--- src/rtl/pep_mmacc_body_ram_mc_if.sv ---
// Bus bundle for the multi-channel body store: body writes, correction writes,
// read requests and the corrected-body output stream.
interface pep_mmacc_body_ram_mc_if #(
  parameter int CH_NB  = 2,
  parameter int PID_W  = 4,
  parameter int B_W    = 16,
  parameter int ERR_W  = 12,
  parameter int COEF_W = 8
);
  logic [CH_NB-1:0]            body_wr_vld;
  logic [CH_NB-1:0]            body_wr_rdy;
  logic [CH_NB-1:0][PID_W-1:0] body_wr_pid;
  logic [CH_NB-1:0][B_W-1:0]   body_wr_data;
  logic                        corr_wr_en;
  logic [PID_W-1:0]            corr_wr_pid;
  logic [ERR_W-1:0]            corr_wr_data;
  logic                        rd_vld;
  logic                        rd_rdy;
  logic [PID_W-1:0]            rd_pid;
  logic                        out_vld;
  logic                        out_rdy;
  logic [COEF_W-1:0]           out_data;

  modport master (
    output body_wr_vld, body_wr_pid, body_wr_data,
    output corr_wr_en, corr_wr_pid, corr_wr_data,
    output rd_vld, rd_pid, out_rdy,
    input  body_wr_rdy, rd_rdy, out_vld, out_data
  );

  modport slave (
    input  body_wr_vld, body_wr_pid, body_wr_data,
    input  corr_wr_en, corr_wr_pid, corr_wr_data,
    input  rd_vld, rd_pid, out_rdy,
    output body_wr_rdy, rd_rdy, out_vld, out_data
  );
endinterface

--- src/rtl/pep_mmacc_body_ram_mc.sv ---
// Multi-channel LWE body store: round-robin body writes, per-PID correction
// accumulation, mean-compensated mod-switch readout, sweeping flush.
module pep_mmacc_body_ram_mc #(
  parameter int CH_NB      = 2,
  parameter int PID_W      = 4,
  parameter int DEPTH      = 16,
  parameter int B_W        = 16,
  parameter int ERR_W      = 12,
  parameter int CNT_TARGET = 4,
  parameter int COEF_W     = 8,
  parameter int MEAN_F     = 2,
  parameter int MEAN       = 2
) (
  input  logic clk,
  input  logic a_rst_n,
  input  logic corr_en_i,
  input  logic flush_i,
  output logic flush_busy_o,
  output logic err_rewrite_o,
  output logic err_corr_ovf_o,
  pep_mmacc_body_ram_mc_if.slave bus
);
  localparam int W     = B_W + MEAN_F;
  localparam int CNT_W = $clog2(CNT_TARGET + 1);
  localparam int CH_W  = (CH_NB > 1) ? $clog2(CH_NB) : 1;
  localparam logic [CNT_W-1:0] CNT_FULL = CNT_W'(CNT_TARGET);

  typedef enum logic {F_IDLE, F_CLEAR} fstate_e;

  typedef struct packed {
    logic [B_W-1:0]   b;
    logic [ERR_W-1:0] acc;
    logic             ce;
  } s1_t;

  fstate_e                     fstate_q, fstate_d;
  logic [PID_W-1:0]            faddr_q, faddr_d;
  logic [CH_W-1:0]             rr_q, rr_d;
  logic [DEPTH-1:0]            present_q;
  logic [DEPTH-1:0][CNT_W-1:0] cnt_q;
  logic [B_W-1:0]              b_mem   [DEPTH];
  logic [ERR_W-1:0]            acc_mem [DEPTH];
  logic                        s1_vld_q;
  s1_t                         s1_q;
  logic [COEF_W-1:0]           fifo_q  [2];
  logic                        wptr_q, rptr_q;
  logic [1:0]                  fcnt_q;
  logic                        err_rw_q, err_ovf_q;

  logic                        busy, found, wr_en;
  logic [CH_W-1:0]             gnt;
  logic [PID_W-1:0]            wr_pid;
  logic [B_W-1:0]              wr_data;
  logic [CNT_W-1:0]            corr_cnt;
  logic                        corr_ok, corr_ovf;
  logic                        rd_elig, rd_haz, rd_acc, pop, s1_adv;
  logic [ERR_W-1:0]            acc_eff;
  logic [W-1:0]                acc_sx, x;
  logic [COEF_W-1:0]           coef;

  // Flush sweep: one slot per cycle; a new pulse restarts from slot 0.
  always_comb begin
    fstate_d = fstate_q;
    faddr_d  = faddr_q;
    case (fstate_q)
      F_IDLE: if (flush_i) begin
        fstate_d = F_CLEAR;
        faddr_d  = '0;
      end
      F_CLEAR: begin
        if (flush_i)                            faddr_d  = '0;
        else if (faddr_q == PID_W'(DEPTH - 1)) fstate_d = F_IDLE;
        else                                    faddr_d  = faddr_q + PID_W'(1);
      end
      default: fstate_d = F_IDLE;
    endcase
  end

  assign busy         = (fstate_q == F_CLEAR);
  assign flush_busy_o = busy;

  // rr_q holds the channel with highest priority next cycle.
  always_comb begin
    found = 1'b0;
    gnt   = rr_q;
    for (int k = 0; k < CH_NB; k++) begin
      if (!found && bus.body_wr_vld[(int'(rr_q) + k) % CH_NB]) begin
        found = 1'b1;
        gnt   = CH_W'((int'(rr_q) + k) % CH_NB);
      end
    end
  end

  assign wr_en   = found & ~busy;
  assign wr_pid  = bus.body_wr_pid[gnt];
  assign wr_data = bus.body_wr_data[gnt];
  assign rr_d    = (gnt == CH_W'(CH_NB - 1)) ? '0 : gnt + CH_W'(1);

  always_comb begin
    bus.body_wr_rdy = '0;
    if (wr_en) bus.body_wr_rdy[gnt] = 1'b1;
  end

  assign corr_cnt = cnt_q[bus.corr_wr_pid];
  assign corr_ok  = bus.corr_wr_en & (corr_cnt != CNT_FULL);
  assign corr_ovf = bus.corr_wr_en & (corr_cnt == CNT_FULL);

  // A read never races a write to its own PID: the write goes first.
  assign rd_elig = present_q[bus.rd_pid] & (~corr_en_i | (cnt_q[bus.rd_pid] == CNT_FULL));
  assign rd_haz  = (wr_en & (wr_pid == bus.rd_pid)) |
                   (bus.corr_wr_en & (bus.corr_wr_pid == bus.rd_pid));
  assign pop     = bus.out_vld & bus.out_rdy;
  assign s1_adv  = s1_vld_q & ((fcnt_q != 2'd2) | pop);
  assign bus.rd_rdy = rd_elig & (~s1_vld_q | s1_adv) & ~busy & ~rd_haz;
  assign rd_acc  = bus.rd_vld & bus.rd_rdy;

  // x = 4b - 2*acc style mean compensation, then round to the top COEF_W bits.
  assign acc_eff = s1_q.ce ? s1_q.acc : '0;
  assign acc_sx  = {{(W-ERR_W){acc_eff[ERR_W-1]}}, acc_eff};
  assign x       = {s1_q.b, {MEAN_F{1'b0}}} - acc_sx * W'(MEAN);
  assign coef    = x[W-1 -: COEF_W] + COEF_W'(x[W-1-COEF_W]);

  assign bus.out_vld  = (fcnt_q != 2'd0);
  assign bus.out_data = fifo_q[rptr_q];
  assign err_rewrite_o  = err_rw_q;
  assign err_corr_ovf_o = err_ovf_q;

  always_ff @(posedge clk or negedge a_rst_n) begin
    if (!a_rst_n) begin
      fstate_q  <= F_IDLE;
      faddr_q   <= '0;
      rr_q      <= '0;
      present_q <= '0;
      cnt_q     <= '0;
      s1_vld_q  <= 1'b0;
      s1_q      <= '0;
      wptr_q    <= 1'b0;
      rptr_q    <= 1'b0;
      fcnt_q    <= '0;
      err_rw_q  <= 1'b0;
      err_ovf_q <= 1'b0;
    end else begin
      fstate_q <= fstate_d;
      faddr_q  <= faddr_d;
      if (wr_en) begin
        rr_q              <= rr_d;
        present_q[wr_pid] <= 1'b1;
      end
      if (corr_ok) cnt_q[bus.corr_wr_pid] <= corr_cnt + CNT_W'(1);
      if (rd_acc) begin
        present_q[bus.rd_pid] <= 1'b0;
        cnt_q[bus.rd_pid]     <= '0;
      end
      if (busy) begin
        present_q[faddr_q] <= 1'b0;
        cnt_q[faddr_q]     <= '0;
      end
      s1_vld_q <= rd_acc | (s1_vld_q & ~s1_adv);
      if (rd_acc) begin
        s1_q.b   <= b_mem[bus.rd_pid];
        s1_q.acc <= acc_mem[bus.rd_pid];
        s1_q.ce  <= corr_en_i;
      end
      if (s1_adv) wptr_q <= ~wptr_q;
      if (pop)    rptr_q <= ~rptr_q;
      fcnt_q <= fcnt_q + {1'b0, s1_adv} - {1'b0, pop};
      if (flush_i)                          err_rw_q  <= 1'b0;
      else if (wr_en && present_q[wr_pid]) err_rw_q  <= 1'b1;
      if (flush_i)                          err_ovf_q <= 1'b0;
      else if (corr_ovf)                    err_ovf_q <= 1'b1;
    end
  end

  // Storage arrays need no reset: presence and counts gate every use.
  always_ff @(posedge clk) begin
    if (wr_en) b_mem[wr_pid] <= wr_data;
    if (corr_ok)
      acc_mem[bus.corr_wr_pid] <= (corr_cnt == '0) ? bus.corr_wr_data
                                                   : acc_mem[bus.corr_wr_pid] + bus.corr_wr_data;
    if (s1_adv) fifo_q[wptr_q] <= coef;
  end
endmodule

--- src/flat_wrapper.sv ---
// flat-port wrapper written by rule: the top's interface ports become plain ports
module pep_mmacc_body_ram_mc_flat 
#(
  parameter int CH_NB      = 2,
  parameter int PID_W      = 4,
  parameter int DEPTH      = 16,
  parameter int B_W        = 16,
  parameter int ERR_W      = 12,
  parameter int CNT_TARGET = 4,
  parameter int COEF_W     = 8,
  parameter int MEAN_F     = 2,
  parameter int MEAN       = 2
)
  (clk, a_rst_n, corr_en_i, flush_i, flush_busy_o, err_rewrite_o, err_corr_ovf_o, bus_body_wr_vld, bus_body_wr_pid, bus_body_wr_data, bus_corr_wr_en, bus_corr_wr_pid, bus_corr_wr_data, bus_rd_vld, bus_rd_pid, bus_out_rdy, bus_body_wr_rdy, bus_rd_rdy, bus_out_vld, bus_out_data);
  pep_mmacc_body_ram_mc_if #(.CH_NB(CH_NB), .PID_W(PID_W), .B_W(B_W), .ERR_W(ERR_W), .COEF_W(COEF_W)) bus_i ();
  input  logic clk;
  input  logic a_rst_n;
  input  logic corr_en_i;
  input  logic flush_i;
  output logic flush_busy_o;
  output logic err_rewrite_o;
  output logic err_corr_ovf_o;
  input wire logic [$bits(bus_i.body_wr_vld)-1:0] bus_body_wr_vld;
  input wire logic [$bits(bus_i.body_wr_pid)-1:0] bus_body_wr_pid;
  input wire logic [$bits(bus_i.body_wr_data)-1:0] bus_body_wr_data;
  input wire logic [$bits(bus_i.corr_wr_en)-1:0] bus_corr_wr_en;
  input wire logic [$bits(bus_i.corr_wr_pid)-1:0] bus_corr_wr_pid;
  input wire logic [$bits(bus_i.corr_wr_data)-1:0] bus_corr_wr_data;
  input wire logic [$bits(bus_i.rd_vld)-1:0] bus_rd_vld;
  input wire logic [$bits(bus_i.rd_pid)-1:0] bus_rd_pid;
  input wire logic [$bits(bus_i.out_rdy)-1:0] bus_out_rdy;
  output wire logic [$bits(bus_i.body_wr_rdy)-1:0] bus_body_wr_rdy;
  output wire logic [$bits(bus_i.rd_rdy)-1:0] bus_rd_rdy;
  output wire logic [$bits(bus_i.out_vld)-1:0] bus_out_vld;
  output wire logic [$bits(bus_i.out_data)-1:0] bus_out_data;
  assign bus_i.body_wr_vld = bus_body_wr_vld;
  assign bus_i.body_wr_pid = bus_body_wr_pid;
  assign bus_i.body_wr_data = bus_body_wr_data;
  assign bus_i.corr_wr_en = bus_corr_wr_en;
  assign bus_i.corr_wr_pid = bus_corr_wr_pid;
  assign bus_i.corr_wr_data = bus_corr_wr_data;
  assign bus_i.rd_vld = bus_rd_vld;
  assign bus_i.rd_pid = bus_rd_pid;
  assign bus_i.out_rdy = bus_out_rdy;
  assign bus_body_wr_rdy = bus_i.body_wr_rdy;
  assign bus_rd_rdy = bus_i.rd_rdy;
  assign bus_out_vld = bus_i.out_vld;
  assign bus_out_data = bus_i.out_data;
  pep_mmacc_body_ram_mc #(.CH_NB(CH_NB), .PID_W(PID_W), .DEPTH(DEPTH), .B_W(B_W), .ERR_W(ERR_W), .CNT_TARGET(CNT_TARGET), .COEF_W(COEF_W), .MEAN_F(MEAN_F), .MEAN(MEAN)) u_core (.clk(clk), .a_rst_n(a_rst_n), .corr_en_i(corr_en_i), .flush_i(flush_i), .flush_busy_o(flush_busy_o), .err_rewrite_o(err_rewrite_o), .err_corr_ovf_o(err_corr_ovf_o), .bus(bus_i));
endmodule
--- config.mk ---
export PLATFORM = ihp-sg13g2
export DESIGN_NAME = pep_mmacc_body_ram_mc_flat
export DESIGN_NICKNAME = d
export VERILOG_FILES = /design/src/rtl/pep_mmacc_body_ram_mc_if.sv /design/src/rtl/pep_mmacc_body_ram_mc.sv /design/src/flat_wrapper.sv
export SDC_FILE = /design/constraint.sdc
export NUM_CORES = 1
export LEC_CHECK = 0
export BUFFER_PORTS_ARGS = -buffer_cell sg13g2_buf_1
export CORE_MARGIN = 35
export CORE_UTILIZATION = 33
export DETAILED_ROUTE_END_ITERATION = 10
export PLACE_DENSITY = 0.49
export SYNTH_ARGS = -nofsm -noshare
export SYNTH_HDL_FRONTEND = slang
export SYNTH_SLANG_ARGS = --single-unit
--- constraint.sdc ---
create_clock -name clk -period 3 [get_ports clk]
set_input_delay 0.45 -clock clk [delete_from_list [all_inputs] [get_ports clk]]
set_output_delay 0.45 -clock clk [all_outputs]
set_load 0.005 [all_outputs]
Yosys cells after proc, flatten, opt, wreduce, memory -nomap -nowiden
Memories as Yosys holds them, arrays and structs flattened. A register that Yosys moved wholly into a read port is not among the register bits.
Index checks and enable logic that the tools add are counted.
Word-level totals
  bits in registers: 78
  bits in writable memories: 464
  output and inout bits: 15
  logic and storage cells: 173
  memories: 3
Memories
  u_core.b_mem: depth 16, width 16, read ports 1, clocked after Yosys merged registers in 1, write ports 1, RTL line pep_mmacc_body_ram_mc.sv:41  | logic [B_W-1:0] b_mem [DEPTH];
  u_core.acc_mem: depth 16, width 12, read ports 2, clocked after Yosys merged registers in 1, write ports 1, RTL line pep_mmacc_body_ram_mc.sv:42  | logic [ERR_W-1:0] acc_mem [DEPTH];
  u_core.fifo_q: depth 2, width 8, read ports 1, clocked after Yosys merged registers in 0, write ports 1, RTL line pep_mmacc_body_ram_mc.sv:45  | logic [COEF_W-1:0] fifo_q [2];
Cells by class
  add/subtract/negate cells: 9
  magnitude comparators: 12
  equality and inequality tests: 9
  multiplexer cells: 63
  bitwise operators: 35
  reduce and logical (&&, ||, !) cells: 15
Operators by type and width (number)
  $mux 48: 3
  $and 48x48->48: 2
  $not 48->48: 2
  $mux 16: 5
  $bwmux 48: 1
  $demux 3 s4: 3
  $and 16x16->16: 2
  $not 16->16: 2
  $mux 1: 28
  $bmux 3 s4: 2
  $mux 12: 2
  $lt 4x5->1 const B: 4
  $mux 4: 5
  $sub 18x18->18: 1
  $ge 4x1->1 const B: 4
  $or 16x16->16: 1
  $mux 3: 5
  $and 1x1->1: 13
  $add 12x12->12: 1
  $demux 1 s4: 3
  $add 8x1->8: 1
  $bmux 1 s4: 2
  $eq 4x4->1: 2
  $pmux 4 s2: 1
  other kinds (23): 48

Logic depth before layout (Yosys ltp)
Gate-level depths: netlist (run 1).
  depth in word-level cells: 19
  gate-level depth with buffers: 20
  gate-level depth less buffers: 12

Least setup slack after synthesis (run 1)
OpenSTA, ideal clock, no wires.
  path type: input -> register
  start: input bus_corr_wr_pid[0]
  end: memory u_core.acc_mem[14][5]
  arrival time: 2.369 ns
  required time: 2.873 ns
  setup slack: 0.504 ns
  stages on the path: 19
  buffers on the path: 7
  cells stage by stage: buf_16 > buf_16 > buf_16 > mux4_1 > mux4_1 > nor2_2 > nor2b_2 > nor2b_2 > o21ai_1 > buf_4 > and3_2 > buf_8 > nand2b_1 > a21oi_2 > mux2_1 > xor2_1 > buf_8 > buf_16 > o21ai_1
Between the ends
  cells in the longest elaborated chain, start to end: 6
RTL lines
  from (decl): RTL line flat_wrapper.sv:27  | input wire logic [$bits(bus_i.corr_wr_pid)-1:0] bus_corr_wr_pid;
  branches (longest 6 deep; another with $mem_v2 16x12)
  to (decl): RTL line pep_mmacc_body_ram_mc.sv:42
Several ways; the timed one is not identified. The select of a mux whose other input is x is not followed.

Worst setup path in the final report (run 1)
  start: input bus_corr_wr_pid[0]
  end: memory u_core.acc_mem[12][11]
Same word-level chain as after synthesis.

==> results.yml, run 1 <==
floorplanning:
  initial_core_util_pct: 33.4
  ios: 84
  core_um2: 169000
  die_w_um: 483
  die_area_um2: 234000
  dieHeight_um: 483
  fp-row-count: 108
  n_tap_cell: 0
layout:
  n_fill_cell: 10300
  final_core_utilization_pct: 38.5
  final_cells: 3662
  seq_area_um2: 27900
  antenna_cells: 0
  drive_gt1_share_pct: 7.43
  nets: 3724
  area_delta_synth_final_pct: 15.1
  multiInputGateArea_um2: 24500
  post-route-cell-area_um2: 64900
timing:
  fin_crit_ns: 2.70
  setup_ws_ns: 0.304
  finalSetupViolations: 0
  skew_ns: 0.0191
  rsz0062_at_grt: "false"
  finalMaxSlewViolations: 0
  hold_viol: 0
  fin_crit_sh_pct: 89.9
  slew-limit-headroom_pct: 76.9
  fanout_violations: 1
  worst_pin_slew_ns: 0.579
  max_freq_mhz: 371
drt:
  first_iter_violations: 932
  wl_per_cell_um: 33.1
  via_per_inst: 6.16
  wirelength_metal2_mm: 62.9
  wl_metal4_mm: 1.81
  drc: 0
  dr.pass1.iters: 5
  drt-total-wl_mm: 121
  wl_metal3_mm: 56.5
  vias: 22600
  ant_nets: 0
synth:
  yosys_warnings: 1
  synth_ff_type: "dfrbpq_1"
  ys_seq_area_share_pct: 49.5
  syn_area_per_cell_um2: 19.0
  synth_top_area_share_pct: 49.5
  syn_area_um2: 56400
  synth.distinct_cells: 42
  synth_top_cell_by_area: "dfrbpq_1"
  synth.area.top_cells: "dfrbpq_1 50%, mux4_1 15%, o21ai_1 6.0%, nand2_1 4.7%, nor2_1 4.1%"
  synth_seq_cells: 570
  syn-instance-count: 2963
global_routing:
  grt_pass1_vias: 23400
  grt_antenna_before_repair: 0
  grt_pass1_wl_mm: 179
  grt.total_usage_pct: 6.59
  grt_overflow: 0
  grt_max_degree: 17
place:
  place_ws_ns: -0.0146
  dpl.hpwl_mm: 94.1
  placed_cells: 3564
  place_area_um2: 60400
  portBuffers: 83
  gp_congestion: 0.479
flow_run:
  max_cap_viol_count: 0
clock_tree:
  htreeDepth: 4
  cts.clk_slew.worst_paths_ns: 0.02
  postCtsSetupBuffers: 0
  ctsResizeCount: 0
  cts_root_buf: "buf_16"
  cts_tree: "built"
  cts_hold_buf: 0
  cts_sinks: 570
  numCtsBuffers: 89
  clk_latency_ns: 0.35
  cts_max_path_buffers: 3
power_and_ir_drop:
  ir_worst_vdd_v: 0.00561
  cellPowerDensity_nw_per_um2: 378
  power.leakage_nw: 6860
critical_path:
  cp_max_fo: 8
  end_kind: "flip-flop"
  arrival_ns: 2.91
  setup.worst_path.start_class: "primary input"
  cp_data_required_time_ns: 3.22
  critPathKind: "primary input to flip-flop"
status:
  status: "finished, violations left"
  violations: "max-fanout violations"
worst_hold_path:
  min_path_type: "flip-flop to flip-flop"
cells in the mapped netlist, types with 7 or more instances:
master	count
buf_8	17
or2_1	14
a21oi_2	10
o21ai_1	371
nor2b_1	93
inv_1	38
a22oi_1	11
and2_1	40
xnor2_1	30
buf_4	26
mux4_1	217
nand2b_1	30
nor3_1	42
nand2_1	368
dfrbpq_1	570
nor2_2	7
buf_2	70
nand3_1	34
a221oi_1	14
mux2_1	73
buf_16	14
a21oi_1	250
xor2_1	10
nor2_1	318
a21o_1	10
mux2_2	9
buf_1	233
through the flow:
step	hold slack, ns	total power (W)	TNS, ns
5_1_grt	0.247	0.0255	0
4_1_cts	0.249	0.0247	0
3_3_place_gp	0.271	0.0174	0
2_1_floorplan	0.262	0.0165	0
3_5_place_dp	0.274	0.0175	-0.0484
6_report	0.276	0.0245	0
layout by cell type, fill, tap and decap left out, drive strengths merged:
cell,netlist,layout
inv,40,40
or2,14,14
and4,4,4
nor2b,95,95
and3,6,6
mux4,217,217
nand2,370,370
o21ai,371,371
nand3b,5,5
nor3,45,45
dfrbpq,570,570
a21oi,260,260
buf,360,596
xor2,10,10
xnor2,30,30
and2,40,40
nand2b,30,30
nor2,325,325
a21o,10,10
a221oi,14,14
tiehi,1,464
a22oi,11,11
nand4,5,5
nor4,10,10
nand3,34,34
mux2,82,82
or4,1,1
or3,3,3
logic make-up (layout without fill, tap and decap cells):
logic type | count (synthesis) | in the layout | share of synthesized area, %
simple gates | 987 | 987 | 14.0
compound gates | 666 | 666 | 11.0
flops | 570 | 570 | 49.5
buf+inv | 400 | 636 | 7.03
mux | 299 | 299 | 17.3
xor+xnor | 40 | 40 | 1.03
other cells | 1 | 464 | 0.0129
flip-flops by register name (all words and copies together), names as in the netlist:
| name | cells |
|---|---|
| u_core.rr_q | 1 |
| u_core.faddr_q | 4 |
| u_core.b_mem | 256 |
| u_core.flush_busy_o | 1 |
| u_core.cnt_q | 48 |
| u_core.fcnt_q | 2 |
| u_core.wptr_q | 1 |
| u_core.err_rewrite_o | 1 |
| u_core.s1_q | 29 |
| u_core.present_q | 16 |
| u_core.acc_mem | 192 |
| u_core.s1_vld_q | 1 |
| u_core.fifo_q | 16 |
| u_core.err_corr_ovf_o | 1 |
| u_core.rptr_q | 1 |
power breakdown:
part,internal [W],switching [W]
clock network,0.00474,0.00243
logic,0.00204,0.00214
registers,0.0124,0.000815
total,0.0191,0.00539
cell type report:
cell class / instances / area share, %
Sequential cell: 570 / 43.0
Multi-Input combinational cell: 1992 / 37.8
Clock buffer: 98 / 6.85
Timing Repair Buffer: 498 / 6.82
Tie cell: 464 / 5.19
Inverter: 40 / 0.347
worst max-delay path, cell delays in order:
cell and delay, ns:
buf_1 0.07, buf_8 0.10, buf_2 0.14, mux4_1 0.23, mux2_1 0.13, a22oi_1 0.16, a221oi_1 0.35, nor2_2 0.12
o21ai_1 0.30, nor4_2 0.12, nor4_2 0.27, nand2_2 0.19, buf_4 0.14, nand3_1 0.05, nand4_1 0.09
path summary, 6_finish.rpt:
| path | start | to | depth (start not counted) | slack, ns |
|---|---|---|---|---|
| min reg2reg | u_core.err_corr_ovf_o | u_core.err_corr_ovf_o | 2 | 0.28 |
| max in group asynchronous | a_rst_n | u_core.s1_q[16] | 4 | 1.84 |
| max reg2reg | u_core.acc_mem[8][4] | u_core.acc_mem[12][11] | 13 | 0.51 |
| max | bus_corr_wr_pid[0] | u_core.acc_mem[12][11] | 15 | 0.30 |
| min | u_core.err_corr_ovf_o | u_core.err_corr_ovf_o | 2 | 0.28 |
| min in group asynchronous | a_rst_n | u_core.err_corr_ovf_o | 1 | 0.46 |
per-layer routing:
metal / track usage [%] / part of all wire (%)
Metal3: 11.4 / 47
Metal4: 0.0857 / 1.5
Metal5: 0 / 0
Metal2: 15.3 / 52
Note: power is estimated with default switching activity, not from simulation.
==> run 2, diff against run 1 <==
--- a/config.mk
+++ b/config.mk
@@ -6,6 +6,7 @@
 export NUM_CORES = 1
 export LEC_CHECK = 0
 export BUFFER_PORTS_ARGS = -buffer_cell sg13g2_buf_1
+export CORE_ASPECT_RATIO = 1.1
 export CORE_MARGIN = 35
 export CORE_UTILIZATION = 33
 export DETAILED_ROUTE_END_ITERATION = 10
==> run 2 against run 1 <==
The flow still finishes with violations (max-fanout violations). Worst setup slack worse by 0.061 ns. Power grew 0.95%. Via count is essentially flat. First-iteration DRC count is 8.2% higher. Wire length fell by 0.73%. Sequential power barely moved. Design area up 0.15%. Sequential cell count stayed put. Fmax shrank 2.2%. Global-route usage is essentially flat. Final cell count is 0.38% higher. Clock-buffer cell count unchanged. Critical path type unchanged. Critical endpoint is now u_core.acc_mem[10][8].
==> results.yml, run 2 (same netlist as run 1, synthesis figures left out) <==
power_and_ir_drop:
  cellPowerDensity_nw_per_um2: 381
  power.leakage_nw: 6840
  ir_worst_vdd_v: 0.0103
timing:
  hold_viol: 0
  finalSetupViolations: 0
  skew_ns: 0.0112
  slew-limit-headroom_pct: 77.6
  fin_crit_ns: 2.76
  fanout_violations: 1
  finalMaxSlewViolations: 0
  fin_crit_sh_pct: 91.9
  worst_pin_slew_ns: 0.563
  setup_ws_ns: 0.243
  setup_tns_ns: 0
  rsz0062_at_grt: "false"
  max_freq_mhz: 363
floorplanning:
  n_tap_cell: 0
  core_um2: 168000
  dieHeight_um: 504
  initial_core_util_pct: 33.5
  die_w_um: 464
  fp-row-count: 113
  ios: 84
  die_area_um2: 234000
critical_path:
  setup.worst_path.start_class: "primary input"
  cp-startpoint: "bus_corr_wr_pid[0]"
  reg2reg_from: "u_core.s1_q[1]"
  arrival_ns: 2.97
  cp_data_required_time_ns: 3.21
  rr_endpoint: "u_core.fifo_q[0][3]"
  critPathKind: "primary input to flip-flop"
  end_kind: "flip-flop"
  cp_max_fo: 8
  rr_worst_depth: 13
  rrSetupSlack_ns: 0.52
layout:
  antenna_cells: 0
  nets: 3738
  drive_gt1_share_pct: 7.54
  final_core_utilization_pct: 38.6
  post-route-cell-area_um2: 65000
  layout_commonest_cell: "dfrbpq_1"
  mostFrequentLayoutCells: "570 x dfrbpq_1, 464 x tiehi, 375 x buf_1"
  largest_register: "u_core.b_mem"
  largest_reg_flops: 256
  n_fill_cell: 10300
  area_delta_synth_final_pct: 15.2
  reg_top3: "u_core.b_mem: 256 flops, u_core.acc_mem: 192 flops, u_core.cnt_q: 48 flops"
global_routing:
  grt_antenna_before_repair: 1
  grt_max_degree: 17
  grt_pass1_vias: 23200
  grt_pass1_wl_mm: 177
  grt_overflow: 0
  grt.total_usage_pct: 6.57
drt:
  ant_nets: 0
  vias: 22600
  via_per_inst: 6.14
  wl_per_cell_um: 32.7
  drt-total-wl_mm: 120
  first_iter_violations: 1008
  drc: 0
  dr.pass1.iters: 4
place:
  gp_congestion: 0.474
  dpl.hpwl_mm: 93.4
  place_ws_ns: -0.103
  place_area_um2: 60500
  portBuffers: 83
clock_tree:
  cts.clk_slew.worst_paths_ns: 0.02
  cts_hold_buf: 0
  htreeDepth: 4
  cts_root_buf: "buf_16"
  ctsResizeCount: 0
  cts_tree: "built"
  clk_latency_ns: 0.34
  cts_max_path_buffers: 3
  cts_sinks: 570
  numCtsBuffers: 89
  postCtsSetupBuffers: 0
worst_hold_path:
  whs_path_depth: 2
  min_path_type: "flip-flop to flip-flop"
  hp-start: "u_core.b_mem[1][4]"
  min_delay_worst_endpoint: "u_core.b_mem[1][4]"
flow_run:
  max_cap_viol_count: 0
status:
  status: "finished, violations left"
  violations: "max-fanout violations"
run 2: changes by cell type in the layout (fill, tap and decap cells not counted):
cell    before  now
buf_1      366  375
buf_16      98   99
buf_2       82   87
buf_4       17   21
buf_8       33   28
run 2: cell type report:
class | instances | area (um^2) | share of cell area (%)
tie | 464 | 3370 | 5.18
timing repair buffer | 512 | 4520 | 6.96
multi-input combinational | 1992 | 24500 | 37.7
inverter | 40 | 225 | 0.346
sequential | 570 | 27900 | 43.0
clock buffer | 98 | 4450 | 6.84
run 2: worst max-delay path, cell delays in order:
cell and delay (ns):
buf_1 0.21, buf_8 0.16, buf_8 0.09, mux4_1 0.22
mux4_1 0.26, a221oi_1 0.22, nor3_1 0.10, o21ai_1 0.17
and3_2 0.23, a221oi_1 0.10, xnor2_1 0.12, nor2_2 0.06
xnor2_1 0.21, buf_8 0.15, buf_2 0.14, o21ai_1 0.08
run 2: power by group:
part / switching, W / internal, W / total [W]
Clock: 0.00245 / 0.00474 / 0.00719
Sequential: 0.000764 / 0.0124 / 0.0131
Combinational: 0.00224 / 0.00221 / 0.00445
Total: 0.00545 / 0.0193 / 0.0248
run 2: per-stage QoR:
step                power [W]  hold WS, ns  instances
global route           0.0257        0.257       3676
detailed placement     0.0177        0.276       3578
finish                 0.0248        0.281       3676
CTS                    0.0249        0.266       3676
global placement       0.0177        0.271       3578
floorplan              0.0165        0.262       3426
run 2: worst max-delay path by stage:
stage               depth (start not counted)  slack [ns]                    end
CTS                                        16        0.30  u_core.acc_mem[10][8]
detailed placement                         15       -0.10  u_core.acc_mem[12][5]
floorplan                                  19        0.50  u_core.acc_mem[14][5]
global route                               16        0.10  u_core.acc_mem[11][8]
global placement                           15       -0.13  u_core.acc_mem[12][5]
finish                                     16        0.24  u_core.acc_mem[10][8]
run 2: per-layer routing:
layer | vias up | wire (um) | GRT usage, %
Metal2 | 10400 | 66000 | 16.3
Metal1 | 11900 | - | -
Metal3 | 275 | 52200 | 10.5
Metal5 | - | 0 | 0
Metal4 | 0 | 2190 | 0.0373
==> run 3, diff against run 2 <==
--- a/config.mk
+++ b/config.mk
@@ -10,6 +10,7 @@
 export CORE_MARGIN = 35
 export CORE_UTILIZATION = 33
 export DETAILED_ROUTE_END_ITERATION = 10
+export GPL_ROUTABILITY_DRIVEN = 1
 export PLACE_DENSITY = 0.49
 export SYNTH_ARGS = -nofsm -noshare
 export SYNTH_HDL_FRONTEND = slang
==> constraint.sdc (replaced) <==
create_clock -name clk -period 3.3 [get_ports clk]
set_input_delay 0.495 -clock clk [delete_from_list [all_inputs] [get_ports clk]]
set_output_delay 0.495 -clock clk [all_outputs]
set_load 0.005 [all_outputs]
==> run 3 against run 2 <==
Highest routed layer unchanged. Core utilization down 0.20 points. The run still ends with max-fanout violations unresolved. Worst hold slack worse by 0.0015 ns. Via count about the same. Critical path depth down 1. Die area unchanged. Wire length up 0.96%. Largest cell class unchanged. Design area down 0.52%. Combinational power down 9.7%. Sequential power down 8%. Critical endpoint is now u_core.cnt_q[47].
==> results.yml, run 3 (same netlist as run 1, synthesis figures left out) <==
status:
  status: "finished, violations left"
  violations: "max-fanout violations"
clock_tree:
  numCtsBuffers: 89
  cts_hold_buf: 0
  cts.clk_slew.worst_paths_ns: 0.02
  cts_root_buf: "buf_16"
  postCtsSetupBuffers: 0
  clk_latency_ns: 0.34
  cts_sinks: 570
  cts_tree: "built"
  cts_max_path_buffers: 3
  ctsResizeCount: 0
  htreeDepth: 4
floorplanning:
  dieHeight_um: 504
  core_um2: 168000
  initial_core_util_pct: 33.5
  ios: 84
  fp-row-count: 113
  die_area_um2: 234000
  die_w_um: 464
  n_tap_cell: 0
layout:
  seq_area_um2: 27900
  nets: 3716
  reg_top3: "u_core.b_mem: 256 flops, u_core.acc_mem: 192 flops, u_core.cnt_q: 48 flops"
  antenna_cells: 0
  n_fill_cell: 10300
  final_cells: 3654
  layout_commonest_cell: "dfrbpq_1"
  post-route-cell-area_um2: 64600
  multiInputGateArea_um2: 24500
  drive_gt1_share_pct: 6.57
  largest_register: "u_core.b_mem"
  largest_reg_flops: 256
  mostFrequentLayoutCells: "570 x dfrbpq_1, 464 x tiehi, 390 x buf_1"
  area_delta_synth_final_pct: 14.6
power_and_ir_drop:
  finalPower_w: 0.0225
  cellPowerDensity_nw_per_um2: 348
  ir_worst_vdd_v: 0.0104
  power.leakage_nw: 6860
drt:
  wl_per_cell_um: 33.2
  vias: 22600
  drt-total-wl_mm: 121
  dr.pass1.iters: 4
  drc: 0
  first_iter_violations: 914
  via_per_inst: 6.18
  ant_nets: 0
critical_path:
  arrival_ns: 2.99
  cp_data_required_time_ns: 3.50
  rr_worst_depth: 11
  cp_max_fo: 8
  rrSetupSlack_ns: 0.76
  setup.worst_path.start_class: "primary input"
  end_kind: "flip-flop"
  critPathKind: "primary input to flip-flop"
global_routing:
  grt.busiest_layer: "Metal2"
  grt_overflow: 0
  grt.total_usage_pct: 6.65
  grt_pass1_wl_mm: 179
  grt_max_degree: 17
  grt_antenna_before_repair: 0
  grt_pass1_vias: 23300
  grt_use_metal4_pct: 0.0798
  metal3_usage_pct: 10.6
  gr-usage-metal2_pct: 16.5
timing:
  rsz0062_at_grt: "false"
  fin_crit_ns: 2.79
  slew-limit-headroom_pct: 75.2
  fanout_violations: 1
  hold_viol: 0
  skew_ns: 0.0148
  fin_crit_sh_pct: 84.6
  worst_pin_slew_ns: 0.621
  whs_ns: 0.279
  max_freq_mhz: 358
  finalSetupViolations: 0
  finalMaxSlewViolations: 0
  setup_tns_ns: 0
place:
  placed_cells: 3556
  portBuffers: 83
  dpl.hpwl_mm: 94.1
  place_area_um2: 60200
  gp_congestion: 0.476
flow_run:
  max_cap_viol_count: 0
worst_hold_path:
  min_path_type: "flip-flop to flip-flop"
  whs_path_depth: 2
## run 3: changes by cell type in the layout (fill, tap and decap cells not counted), sizes merged
cell / previous run / this run
buf: 610 / 588
## run 3: per-stage QoR
stage	setup WS, ns	util (%)
finish	0.509	38.4
global placement	0.112	35.8
global route	0.340	38.4
detailed placement	0.0906	35.8
floorplan	0.759	-
CTS	0.479	38.4
## run 3: critical path, cell delays in order
cell and delay (ns):
buf_1 0.25, buf_8 0.17, buf_4 0.13, buf_2 0.17
buf_2 0.18, xnor2_1 0.09, nand2_1 0.06, nor4_1 0.07
nor3_1 0.14, and4_1 0.23, nand2_1 0.21, nor2_1 0.13
nand2_1 0.17, o21ai_1 0.40, nor2_1 0.10
## run 3: layout make-up
| type | instances | share of cell area, % |
|---|---|---|
| Tie cell | 464 | 5.21 |
| Inverter | 40 | 0.348 |
| Multi-Input combinational cell | 1992 | 37.9 |
| Clock buffer | 98 | 6.88 |
| Timing Repair Buffer | 490 | 6.48 |
| Sequential cell | 570 | 43.2 |
## run 3: worst paths after layout
check	to	from
min	u_core.b_mem[1][4]	u_core.b_mem[1][4]
max in group asynchronous	u_core.cnt_q[4]	a_rst_n
max reg2reg	u_core.b_mem[14][3]	u_core.rr_q
max	u_core.cnt_q[47]	bus_corr_wr_pid[1]
min in group asynchronous	u_core.cnt_q[13]	a_rst_n
min reg2reg	u_core.b_mem[1][4]	u_core.b_mem[1][4]
## run 3: power breakdown
| part | internal, W | total, W | switching, W |
|---|---|---|---|
| clock | 0.00431 | 0.00651 | 0.00220 |
| combinational | 0.00198 | 0.00402 | 0.00205 |
| sequential | 0.0112 | 0.0120 | 0.000730 |
## run 3: routing by layer
layer   vias up  wire [um]
Metal1    11900          -
Metal2    10500      66700
Metal3      257      52600
Metal4        0       2160
Metal5        -          0
